==> src/rtl/sub_drain_pkg.sv <==
// Shared types and widths for the sub_drain countdown block.
package sub_drain_pkg;

  localparam int unsigned CNT_W = 6;
  localparam int unsigned TOT_W = 10;
  localparam logic [CNT_W-1:0] LIMIT_NUM_DEF = 6'd4;

  typedef enum logic [1:0] {
    ST_IDLE  = 2'd0,
    ST_RUN   = 2'd1,
    ST_PAUSE = 2'd2,
    ST_DONE  = 2'd3
  } state_t;

endpackage

==> src/rtl/sub_drain_round_ctr.sv <==
// In-round unit counter and completed-round counter for sub_drain.
module sub_drain_round_ctr
  import sub_drain_pkg::*;
#(
  parameter logic [CNT_W-1:0] LIMIT_NUM = LIMIT_NUM_DEF
) (
  input  logic             clk,
  input  logic             rst,
  input  logic             clear,
  input  logic             restart,
  input  logic             step,
  input  logic             end_round,
  input  logic [CNT_W-1:0] max_num,
  output logic [CNT_W-1:0] now_num,
  output logic [CNT_W-1:0] flag,
  output logic             round_end,
  output logic             limit_hit
);

  // A round is over once its quota is used or the round budget is spent.
  always_comb begin
    round_end = !((now_num < max_num) && (flag < LIMIT_NUM));
    limit_hit = (flag + CNT_W'(1)) == LIMIT_NUM;
  end

  always_ff @(posedge clk or posedge rst) begin
    if (rst) begin
      now_num <= '0;
      flag    <= '0;
    end else if (clear) begin
      now_num <= '0;
      flag    <= '0;
    end else if (restart) begin
      now_num <= '0;
    end else if (end_round) begin
      now_num <= '0;
      flag    <= flag + CNT_W'(1);
    end else if (step) begin
      now_num <= now_num + CNT_W'(1);
    end
  end

endmodule

==> src/rtl/sub_drain.sv <==
// Countdown drain of a loaded total in bounded rounds.
// Optional round_done pulse output is enabled by SUB_DRAIN_ROUND_PULSE_EN.
module sub_drain
  import sub_drain_pkg::*;
#(
  parameter logic [CNT_W-1:0] LIMIT_NUM = LIMIT_NUM_DEF
) (
  input  logic             clk,
  input  logic             rst,
  input  logic             control,
  input  logic             judge,
  input  logic             load,
  input  logic [TOT_W-1:0] load_num,
  input  logic [CNT_W-1:0] max_num,
  output logic [TOT_W-1:0] left_num,
  output logic [CNT_W-1:0] now_num,
  output logic [CNT_W-1:0] flag,
  output logic             busy,
  output logic             done,
`ifdef SUB_DRAIN_ROUND_PULSE_EN
  output logic             round_done,
`endif
  output logic             empty
);

  state_t state, nxt;
  logic   accept, clr, restart, step, end_round, running;
  logic   round_end, limit_hit;

  // Control decode; clear (control low) wins over everything but rst.
  always_comb begin
    running   = (state == ST_RUN) && judge;
    accept    = control && load && ((state == ST_IDLE) || (state == ST_DONE));
    clr       = !control || accept;
    restart   = control && !judge && ((state == ST_RUN) || (state == ST_PAUSE));
    step      = control && running && !round_end;
    end_round = control && running && round_end;
    nxt       = state;
    if (!control) begin
      nxt = ST_IDLE;
    end else begin
      case (state)
        ST_IDLE, ST_DONE: if (load) nxt = (load_num == '0) ? ST_DONE : ST_RUN;
        ST_RUN: begin
          if (!judge)                                  nxt = ST_PAUSE;
          else if (step && (left_num == TOT_W'(1)))    nxt = ST_DONE;
          else if (end_round && limit_hit)             nxt = ST_DONE;
        end
        ST_PAUSE: if (judge) nxt = ST_RUN;
        default:  nxt = ST_IDLE;
      endcase
    end
  end

  always_ff @(posedge clk or posedge rst) begin
    if (rst) begin
      state    <= ST_IDLE;
      left_num <= '0;
      busy     <= 1'b0;
      done     <= 1'b0;
    end else begin
      state <= nxt;
      busy  <= (nxt == ST_RUN) || (nxt == ST_PAUSE);
      done  <= (nxt == ST_DONE);
      if (!control)  left_num <= '0;
      else if (accept) left_num <= load_num;
      else if (step)   left_num <= left_num - TOT_W'(1);
    end
  end

`ifdef SUB_DRAIN_ROUND_PULSE_EN
  always_ff @(posedge clk or posedge rst) begin
    if (rst) round_done <= 1'b0;
    else     round_done <= end_round;
  end
`endif

  assign empty = (left_num == '0);

  sub_drain_round_ctr #(.LIMIT_NUM(LIMIT_NUM)) u_round_ctr (
    .clk       (clk),
    .rst       (rst),
    .clear     (clr),
    .restart   (restart),
    .step      (step),
    .end_round (end_round),
    .max_num   (max_num),
    .now_num   (now_num),
    .flag      (flag),
    .round_end (round_end),
    .limit_hit (limit_hit)
  );

endmodule

==> config.mk <==
export PLATFORM = asap7
export DESIGN_NAME = sub_drain
export DESIGN_NICKNAME = d
export VERILOG_FILES = /design/src/rtl/sub_drain_pkg.sv /design/src/rtl/sub_drain_round_ctr.sv /design/src/rtl/sub_drain.sv
export SDC_FILE = /design/constraint.sdc
export NUM_CORES = 1
export LEC_CHECK = 0
export ABC_AREA = 1
export BUFFER_PORTS_ARGS = -buffer_cell BUFx3_ASAP7_75t_R
export CORE_MARGIN = 3
export CORE_UTILIZATION = 45
export CORNER = TC
export CTS_BUF_LIST = BUFx4_ASAP7_75t_R
export CTS_CLUSTER_SIZE = 10
export DETAILED_ROUTE_END_ITERATION = 10
export GPL_TIMING_DRIVEN = 0
export PLACE_DENSITY = 0.71
export RECOVER_POWER = 100
export SLEW_MARGIN = 10
export SYNTH_ARGS = -nofsm -noshare
export SYNTH_HDL_FRONTEND = slang
export SYNTH_SLANG_ARGS = --single-unit
==> constraint.sdc <==
# times in ps, capacitances in fF
create_clock -name clk -period 260 [get_ports clk]
set_input_delay 26 -clock clk [delete_from_list [all_inputs] [get_ports clk]]
set_output_delay 26 -clock clk [all_outputs]
set_load 2 [all_outputs]
==> out/qor.yml, run 1 <==
cp_max_fo: 5
grt_max_degree: 27
hpwlAfterDp_um: 541.2
crit_path_end_kind: "flop"
async_flop_share_pct: 100.0
slowest_stage: "DFFASRHQNx1"
die_w_um: 14.13
hold_path_class: "input pin to flop"
netlist.area_leader.share_pct: 33.14
core.rowCount: 29
fin_util_pct: 62.99
cts.path.max_buffers: 2
hold_ws_ps: 3.624
p_per_area_nw_per_um2: 13760
slew_violations: 0
ys_types: 29
clkSinkCount: 26
fin_crit_sh_pct: 109.4
dieHeight_um: 14.13
maxCapViolations: 0
startpoint_type: "flop"
wirelength_um: 692
port_buffers: 45
numCtsBuffers: 3
globalRoute.totalOverflow: 0
h-tree-depth: 1
via_per_inst: 5.720
clk_latency_ps: 55
routed-via-count: 2328
core_area_um2: 63.42
dp_slack_ps: -38.98
required_ps: 298
crit_type: "flop to flop"
wire_per_inst_um: 1.700
clock_skew_ps: 3.476
r2r-end: "u_round_ctr.now_num[5]$_DFFE_PP0P_"
cts_tree: "done"
grt_pass1_vias: 2202
slew_headroom_pct: 29.60
period_needed_ps: 284.3
synth.most_common_cell: "INVx1"
slowest_delay_ps: 80
arrival_ps: 322
hold_violations: 0
postSynthCellCount: 245
whs_endpoint: "left_num[5]$_DFFE_PP0P_"
drtIter0Drc: 32
synth_area_um2: 29.74
root_buffer: "BUFx4"
irDropWorstVdd_mv: 4.235
grt_util_m3_pct: 8.064
yosys_warnings: 1
cp_cell_sequence: "INVx2 > NAND2x2 > NAND2x2 > NOR2x2 > NOR2x2 > INVx3 > AO21x2 > INVx2 > NAND2x2 > AOI21x1"
use_m4_pct: 2.345
worstMarginPinSlew_ps: 225.3
gp_congestion: 0.5112
drtPass1Iterations: 2
placed_cell_area_um2: 36.52
fin_area_um2: 39.95
violations: "negative setup slack"
leakage_nw: 31.81
syn_area_per_cell_um2: 0.1214
use_m2_pct: 8.483
synthFlopType: "DFFASRHQNx1"
total_power_uw: 549.6
r2r_start: "state[1]$_DFF_PP0_"
post-synth-top-area-cell: "DFFASRHQNx1"
worst-r2r-setup-slack_ps: -24
min_path_cells: 4
nNetsFinal: 371
dieArea_um2: 199.6
status: "finished with violations"
ant_nets: 0
start_util_pct: 46.90
drive_above_1_share_pct: 37.82
track_usage_pct: 4.194
drc: 0
setup_viol: 21
grt_pass1_wl_mm: 1.072
cp_common_cell: "NAND2x2"
n_antenna_cell: 0
pin_count: 46
synthTopCellsByCount: "INVx1 (44), NAND2x1 (32), DFFASRHQNx1 (26), NOR2x1 (24), AO21x1 (16)"
path_delay_family: "simple AND/OR/NAND/NOR gates"
ys_seq_area_share_pct: 33.14
path_buf_inv: 3
rsz0062_at_grt: "true"
ys_ff_latch: 26
max_clock_freq_mhz: 3517
synth.area.top_cells: "DFFASRHQNx1 (33%), NAND2x1 (9.4%), NOR2x1 (7.1%), INVx1 (6.5%), AOI21x1 (5.9%)"
area_growth_pct: 34.31
path_clk_slew_ps: 28
min-delay-start: "load_num[5]"
r2r_cells: 10
worst_slack_ps: -24.32
top_usage_layer: "M2"
-- cell usage in the layout, fill, tap and decap left out, types with 3 or more instances in the layout --
cell type	instances
NAND2x1	28
XOR2x2	7
DFFASRHQNx1	26
OA21x2	6
BUFx4	3
NOR2x2	5
INVx1	42
TIEHIx1	26
NAND2x2	9
AND4x1	4
BUFx3	54
AO22x1	3
AND2x2	6
AND3x1	8
INVx3	3
NOR2x1	21
AOI21x1	15
OAI22x1	4
BUFx2	25
AO21x1	14
INVx2	6
OAI21x1	15
-- kinds of logic after synthesis --
logic type,share of synthesized area [%]
other,0.1471
XOR/XNOR,4.902
buffers and inverters,9.412
AO/OA/AOI/OAI,22.70
flip-flops,33.14
AND/OR/NAND/NOR,29.71
-- layout make-up --
type	count	area (um^2)
inverter	50	2.333
clock inverter	1	0.07290
tap	58	1.691
timing repair buffer	76	6.371
buffer	5	0.4666
sequential	26	9.856
fill	390	23.47
multi-input combinational	162	17.71
clock buffer	3	0.3062
tie	26	1.137
-- worst reg2reg max path, stage by stage (launching register included) --
cell and delay [ps]:
DFFASRHQNx1 80, INVx2 21, NAND2x2 14, NAND2x2 15, NOR2x2 18, NOR2x2 22
INVx3 14, AO21x2 33, INVx2 16, NAND2x2 19, AOI21x1 16
-- routing by layer --
layer | vias up | wire, um
M7 | - | 0
M6 | 0 | 0
M5 | 0 | 37
M4 | 23 | 80
M3 | 97 | 321
M2 | 1252 | 252
M1 | 956 | -
-- state kept, by name, indices dropped and copies added (netlist names) --
register,flops
u_round_ctr.now_num,6
left_num,10
state,2
u_round_ctr.flag,6
busy,1
done,1
-- repair_timing --
action                     in CTS  in global routing
resized for setup              17                  3
hold buffers                    2                  0
hold endpoints to repair        2                  0
setup buffers                  21                  9
pin swaps                      16                 12
setup endpoints to repair      23                 25
-- worst max-delay path by stage --
stage,to,slack (ps),from,cells past startpoint
final,u_round_ctr.now_num[5]$_DFFE_PP0P_,-24,state[1]$_DFF_PP0_,10
after global routing,left_num[2]$_DFFE_PP0P_,-35,state[1]$_DFF_PP0_,10
after CTS,u_round_ctr.now_num[5]$_DFFE_PP0P_,-23,state[1]$_DFF_PP0_,10
after detailed placement,u_round_ctr.now_num[2]$_DFFE_PP0P_,-39,state[1]$_DFF_PP0_,10
after global placement,u_round_ctr.now_num[2]$_DFFE_PP0P_,-41,state[1]$_DFF_PP0_,10
after floorplan,u_round_ctr.now_num[3]$_DFFE_PP0P_,-19,state[0]$_DFF_PP0_,10
-- stage by stage --
step | TNS, ps | std cells
final | -391.5 | 407
after global routing | -638.5 | 407
after CTS | -354.2 | 399
after detailed placement | -588.7 | 373
after global placement | -629.7 | 373
after floorplan | -221.4 | 270
-- where the power goes --
part / switching [mW] / leakage [nW] / internal [mW] / total (mW)
Clock: 0.0376 / 0.435 / 0.0227 / 0.0604
Sequential: 0.0179 / 3.89 / 0.110 / 0.128
Combinational: 0.183 / 27.5 / 0.178 / 0.362
(Power assumes the default switching activity.)
==> run 2, diff against run 1 <==
--- a/config.mk
+++ b/config.mk
@@ -10,7 +10,6 @@
 export CORE_MARGIN = 3
 export CORE_UTILIZATION = 45
 export CORNER = TC
-export CTS_BUF_LIST = BUFx4_ASAP7_75t_R
 export CTS_CLUSTER_SIZE = 10
 export DETAILED_ROUTE_END_ITERATION = 10
 export GPL_TIMING_DRIVEN = 0
==> run 2 against run 1 <==
Compared with the run above: the run still ends with negative setup slack unresolved; clock power shrank 14%; final area grew 1.5%; sequential share of layout area shrank 0.36 points; utilization grew 0.94 points; worst setup slack lost 4.7 ps; via count grew 1.1%; maximum frequency shrank 1.6%; clock skew grew 1.7 ps; flip-flop and latch count is the same; register-to-register slack lost 5 ps; critical endpoint unchanged.
==> out/qor.yml, run 2 (synthesis gave the netlist of run 1 again) <==
regArea_um2: 9.856  # unchanged
leakage_nw: 32.62  # +2.6%
grt_util_m3_pct: 8.019  # -0.045 points
ant_nets: 0  # unchanged
fin_crit_sh_pct: 111.2  # +1.8 points
swShare_pct: 44.20  # +0.74 points
grt_pass1_wl_mm: 1.070  # -0.19%
track_usage_pct: 4.188  # -0.0069 points
largest_register_ffs: 10  # unchanged
rsz0062_at_grt: "true"
gp_congestion: 0.5112  # unchanged
p_int_uw: 304.9  # -1.9%
setup_viol: 25  # +19%
slowest_stage: "DFFASRHQNx1"
min_path_cells: 3  # -1
slowest_delay_ps: 85  # +5 ps
numCtsBuffers: 3  # unchanged
fin_area_um2: 40.55  # +1.5%
drtPass1Iterations: 2  # unchanged
clk_latency_ps: 52  # -3 ps
worstMarginPinSlew_ps: 225.7  # +0.4497 ps
nNetsFinal: 376  # +1.3%
grt_pass1_vias: 2207  # +0.23%
port_buffers: 45  # unchanged
routed-via-count: 2353  # +1.1%
p_clk_share_pct: 9.5  # -1.5 points
regMostFlops: "left_num"
p_sw_uw: 241.5  # +1.1%
cts.path.max_buffers: 2  # unchanged
core_area_um2: 63.42  # unchanged
hpwlAfterDp_um: 541.2  # unchanged
worst_slack_ps: -29.05  # -4.733 ps
grt_max_degree: 27  # unchanged
period_needed_ps: 289.1  # +4.733 ps
layout_commonest_cell: "BUFx3"
violations: "negative setup slack"
multi_input_area_um2: 17.83  # +0.66%
nFillCells: 385  # -1.3%
arrival_ps: 324  # +2 ps
root_buffer: "BUFx2"
cp_max_fo: 5  # unchanged
slew_violations: 0  # unchanged
fin_util_pct: 63.93  # +0.94 points
status: "finished with violations"
start_util_pct: 46.90  # unchanged
dieHeight_um: 14.13  # unchanged
hold_ws_ps: 2.490  # -1.134 ps
area_growth_pct: 36.32
wirelength_um: 696  # +0.58%
cp_common_cell: "NAND2x2"
maxCapViolations: 0  # unchanged
drive_above_1_share_pct: 39.83  # +2.0 points
placed_cell_area_um2: 36.52  # unchanged
clock_skew_ps: 5.213  # +1.737 ps
r2r_cells: 10  # unchanged
pwr-share-comb_pct: 67.2  # +1.4 points
path_clk_slew_ps: 47  # +19 ps
clkSinkCount: 26  # unchanged
crit_path_end_kind: "flop"
p_seq_share_pct: 23.4  # +0.2 points
globalRoute.totalOverflow: 0  # unchanged
largestRegisters: "left_num (10), u_round_ctr.flag (6), u_round_ctr.now_num (6)"
cts_tree: "done"
final_cell_mix: "BUFx3 (51), INVx1 (40), BUFx2 (33), NAND2x1 (27)"
slew_headroom_pct: 29.46  # -0.14 points
required_ps: 295  # -3 ps
hold_violations: 0  # unchanged
pin_count: 46  # unchanged
hold_path_class: "input pin to flop"
use_m4_pct: 2.345  # unchanged
dieArea_um2: 199.6  # unchanged
drtIter0Drc: 32  # unchanged
n_antenna_cell: 0  # unchanged
crit_type: "flop to flop"
dp_slack_ps: -38.98  # unchanged
cp_cell_sequence: "INVx2 > NAND2x2 > NAND2x2 > NOR2x2 > NOR2x2 > INVx3 > AO21x2 > INVx2 > NAND2x2 > AOI21x1"
h-tree-depth: 1  # unchanged
core.rowCount: 29  # unchanged
drc: 0  # unchanged
max_clock_freq_mhz: 3460  # -1.6%
startpoint_type: "flop"
top_usage_layer: "M2"
wire_per_inst_um: 1.689  # -0.64%
irDropWorstVdd_mv: 3.927  # -7.3%
total_power_uw: 546.5  # -0.57%
via_per_inst: 5.711  # -0.15%
use_m2_pct: 8.501  # +0.017 points
die_w_um: 14.13  # unchanged
p_per_area_nw_per_um2: 13480  # -2.0%
run 2: cell count changes in the layout (fill, tap and decap cells not counted):
cell | before | now
NOR2x2 | 5 | 6
INVx2 | 6 | 8
BUFx2 | 25 | 33
NAND2x2 | 9 | 10
INVx1 | 42 | 40
BUFx4 | 3 | 0
NAND2x1 | 28 | 27
BUFx3 | 54 | 51
NOR2x1 | 21 | 20
BUFx6f | 2 | 5
run 2: power groups by stage:
| stage | clock (mW) | sequential (mW) | combinational (mW) |
|---|---|---|---|
| finish | 0.0518 | 0.128 | 0.367 |
| floorplan | 0 | 0.131 | 0.222 |
| detailed placement | 0 | 0.134 | 0.282 |
| CTS | 0.0526 | 0.128 | 0.355 |
| global route | 0.0563 | 0.129 | 0.385 |
| global placement | 0 | 0.134 | 0.282 |
run 2: per-stage QoR:
| step | setup TNS (ps) | instances |
|---|---|---|
| after floorplan | -221.4 | 270 |
| after global placement | -629.7 | 373 |
| after detailed placement | -588.7 | 373 |
| after CTS | -407.9 | 399 |
| after global routing | -769.7 | 412 |
| final | -494.2 | 412 |
run 2: cell type report:
cell class              instances  area share [%]
tie cells                      26           2.805
well taps                      58           4.171
flip-flops and latches         26           24.31
inverters                      50           5.825
clock inverters                 1          0.1798
clock buffers                   3          0.5394
multi-input cells             162           43.98
repair buffers                 81           16.90
plain buffers                   5           1.294
run 2: metal layers:
| metal | vias to the layer above | wire length, um | share of wire [%] |
|---|---|---|---|
| M5 | 0 | 34 | 4.9 |
| M7 | - | 0 | 0 |
| M3 | 93 | 327 | 47 |
| M4 | 23 | 78 | 11 |
| M2 | 1271 | 255 | 37 |
| M1 | 966 | - | - |
| M6 | 0 | 0 | 0 |
run 2: what timing repair did:
action,4_1_cts,5_1_grt
setup buffers,21,9
cloned,0,1
hold buffers,2,4
gates resized for setup,20,4
endpoints found under the setup margin,23,25
pin swaps,13,10
hold endpoints to repair,2,4
run 2: final timing paths:
check | from | end | slack (ps)
min in group asynchronous | rst | u_round_ctr.flag[3]$_DFFE_PP0P_ | 20
max reg2reg | state[1]$_DFF_PP0_ | u_round_ctr.now_num[5]$_DFFE_PP0P_ | -29
max | state[1]$_DFF_PP0_ | u_round_ctr.now_num[5]$_DFFE_PP0P_ | -29
min reg2reg | u_round_ctr.flag[1]$_DFFE_PP0P_ | u_round_ctr.flag[1]$_DFFE_PP0P_ | 55
min | load_num[3] | left_num[3]$_DFFE_PP0P_ | 2
max in group asynchronous | rst | u_round_ctr.flag[5]$_DFFE_PP0P_ | 197
run 2: critical path, delay by kind of cell (launching register included):
kind | cells | cell delay [ps]
and+or+nand+nor | 5 | 86
DFF | 1 | 85
buffers and inverters | 3 | 50
AOI/OAI and AO/OA | 2 | 48
==> run 3, diff against run 2 <==
--- a/config.mk
+++ b/config.mk
@@ -13,8 +13,8 @@
 export CTS_CLUSTER_SIZE = 10
 export DETAILED_ROUTE_END_ITERATION = 10
 export GPL_TIMING_DRIVEN = 0
-export PLACE_DENSITY = 0.71
-export RECOVER_POWER = 100
+export PLACE_DENSITY = 0.68
+export RECOVER_POWER = 50
 export SLEW_MARGIN = 10
 export SYNTH_ARGS = -nofsm -noshare
 export SYNTH_HDL_FRONTEND = slang
==> constraint.sdc (replaced) <==
# times in ps, capacitances in fF
create_clock -name clk -period 360 [get_ports clk]
set_input_delay 36 -clock clk [delete_from_list [all_inputs] [get_ports clk]]
set_output_delay 36 -clock clk [all_outputs]
set_load 2 [all_outputs]
==> run 3 against run 2 <==
Compared with the run above: the run now ends clean; total power fell by 38%; utilization fell by 5.4 points; worst setup slack improved by 44 ps; combinational power fell by 44%.
==> out/qor.yml, run 3 (synthesis gave the netlist of run 1 again) <==
globalRoute.totalOverflow: 0  # unchanged
worstMarginPinSlew_ps: 222.9  # -2.859 ps
rsz0062_at_grt: "false"
required_ps: 324  # +29 ps
worst-r2r-setup-slack_ps: 52  # +81 ps
pwr-share-comb_pct: 60.1  # -7.1 points
hold_violations: 0  # unchanged
nFillCells: 413  # +7.3%
crit_path_end_kind: "primary output"
cp_max_fo: 5  # unchanged
regMostFlops: "left_num"
slew_headroom_pct: 30.35  # +0.89 points
irDropWorstVdd_mv: 1.990  # -49%
crit_type: "flop to primary output"
drtIter0Drc: 8  # -75%
gp_congestion: 0.5305  # +3.8%
pin_count: 46  # unchanged
period_needed_ps: 345.1
min-delay-start: "judge"
min_path_cells: 3  # unchanged
grt_pass1_wl_mm: 1.023  # -4.4%
cts_tree: "done"
leakage_nw: 27.59  # -15%
max_clock_freq_mhz: 2897
r2r_start: "state[0]$_DFF_PP0_"
whs_endpoint: "busy$_DFF_PP0_"
wirelength_um: 636  # -8.6%
status: "finished, final reports clean"
p_sw_uw: 151.3  # -37%
cts.repair.resized: 0  # -100%
drive_above_1_share_pct: 29.32  # -11 points
path_clk_slew_ps: 43  # -4 ps
final.setup.tns_ps: 0  # +494.2 ps
arrival_ps: 309  # -15 ps
cts.path.max_buffers: 2  # unchanged
p_per_area_nw_per_um2: 9200  # -32%
via_per_inst: 5.683  # -0.49%
track_usage_pct: 3.913  # -0.27 points
n_antenna_cell: 0  # unchanged
placed_cell_area_um2: 36.46  # -0.16%
grt_pass1_vias: 2193  # -0.63%
hold_path_class: "input pin to flop"
dieHeight_um: 14.13  # unchanged
maxCapViolations: 0  # unchanged
total_power_uw: 341.2  # -38%
slew_violations: 0  # unchanged
p_clk_share_pct: 12.6  # +3.1 points
p_int_uw: 189.9  # -38%
root_buffer: "BUFx2"
setup_viol: 0  # -100%
clock_skew_ps: 5.053  # -0.1596 ps
fin_crit_sh_pct: 95.87
wire_per_inst_um: 1.665  # -1.4%
largest_register_ffs: 10  # unchanged
p_seq_share_pct: 27.3  # +3.9 points
h-tree-depth: 1  # unchanged
grt_max_degree: 27  # unchanged
largestRegisters: "left_num (10), u_round_ctr.flag (6), u_round_ctr.now_num (6)"
hpwlAfterDp_um: 546.4  # +0.96%
r2r_cells: 10  # unchanged
final_cell_mix: "INVx1 (44), BUFx3 (37), NAND2x1 (32), DFFASRHQNx1 (26), TIEHIx1 (26)"
fin_util_pct: 58.48  # -5.4 points
swShare_pct: 44.34  # +0.14 points
worstSetupStartpoint: "left_num[0]$_DFFE_PP0P_"
numCtsBuffers: 3  # unchanged
final_cells: 382  # -7.3%
startpoint_type: "flop"
core_area_um2: 63.42  # unchanged
dp_cells: 373  # unchanged
fin_area_um2: 37.09  # -8.5%
ant_nets: 0  # unchanged
nNetsFinal: 346  # -8.0%
r2r-end: "u_round_ctr.now_num[3]$_DFFE_PP0P_"
die_w_um: 14.13  # unchanged
drtPass1Iterations: 2  # unchanged
clk_latency_ps: 50  # -2 ps
routed-via-count: 2171  # -7.7%
drc: 0  # unchanged
dieArea_um2: 199.6  # unchanged
clkSinkCount: 26  # unchanged
port_buffers: 45  # unchanged
start_util_pct: 46.90  # unchanged
core.rowCount: 29  # unchanged
area_growth_pct: 24.71
layout_commonest_cell: "INVx1"
[run 3: cell types whose count changed in the layout (fill, tap and decap cells not counted), moves of 5 or more]
cell	previous run	this run
BUFx3	51	37
NAND2x2	10	5
NAND2x1	27	32
BUFx2	33	21
[run 3: worst max path at each step]
stage	endpoint	cells after the start
floorplan	u_round_ctr.now_num[3]$_DFFE_PP0P_	10
global placement	u_round_ctr.now_num[5]$_DFFE_PP0P_	10
detailed placement	u_round_ctr.now_num[5]$_DFFE_PP0P_	10
CTS	empty	7
global route	empty	7
finish	empty	7
[run 3: metal layers]
layer  global-route usage, %  wire length (um)
M5                     1.467                34
M6                         0                 0
M2                     7.979               247
M4                     2.184                66
M3                     7.488               287
M7                         0                 0
[run 3: cell type report]
| type | instances | area, um^2 | share of cell area, % |
|---|---|---|---|
| well taps | 58 | 1.691 | 4.560 |
| flip-flops and latches | 26 | 9.856 | 26.57 |
| clock buffers | 4 | 0.3937 | 1.061 |
| repair buffers | 50 | 4.184 | 11.28 |
| tie cells | 26 | 1.137 | 3.066 |
| plain buffers | 6 | 0.5103 | 1.376 |
| multi-input cells | 162 | 17.04 | 45.95 |
| inverters | 50 | 2.274 | 6.132 |
[run 3: what timing repair did]
action,in CTS,in global routing
setup buffers,0,4
endpoints found under the hold margin,1,0
endpoints found under the setup margin,0,1
hold buffers,1,0
[run 3: worst max-delay path, cell delays in order, from the launching register on]
cell	delay (ps)
DFFASRHQNx1	81
AND2x2	36
INVx1	19
NOR2x1	28
NAND2x1	27
NOR2x1	22
AND2x2	25
BUFx3	19
[run 3: power by group through the flow]
stage	sequential [mW]	clock, mW	combinational (mW)
floorplan	0.0947	0	0.159
global placement	0.0968	0	0.203
detailed placement	0.0971	0	0.203
CTS	0.0947	0.0437	0.204
global route	0.0945	0.0465	0.216
finish	0.0933	0.0429	0.205
[run 3: stage by stage]
step	worst slack, ps	hold WS, ps
after floorplan	77.19	45.22
after global placement	56.80	57.47
after detailed placement	54.98	57.85
after CTS	9.593	4.606
after global routing	2.471	3.137
final	14.86	5.355
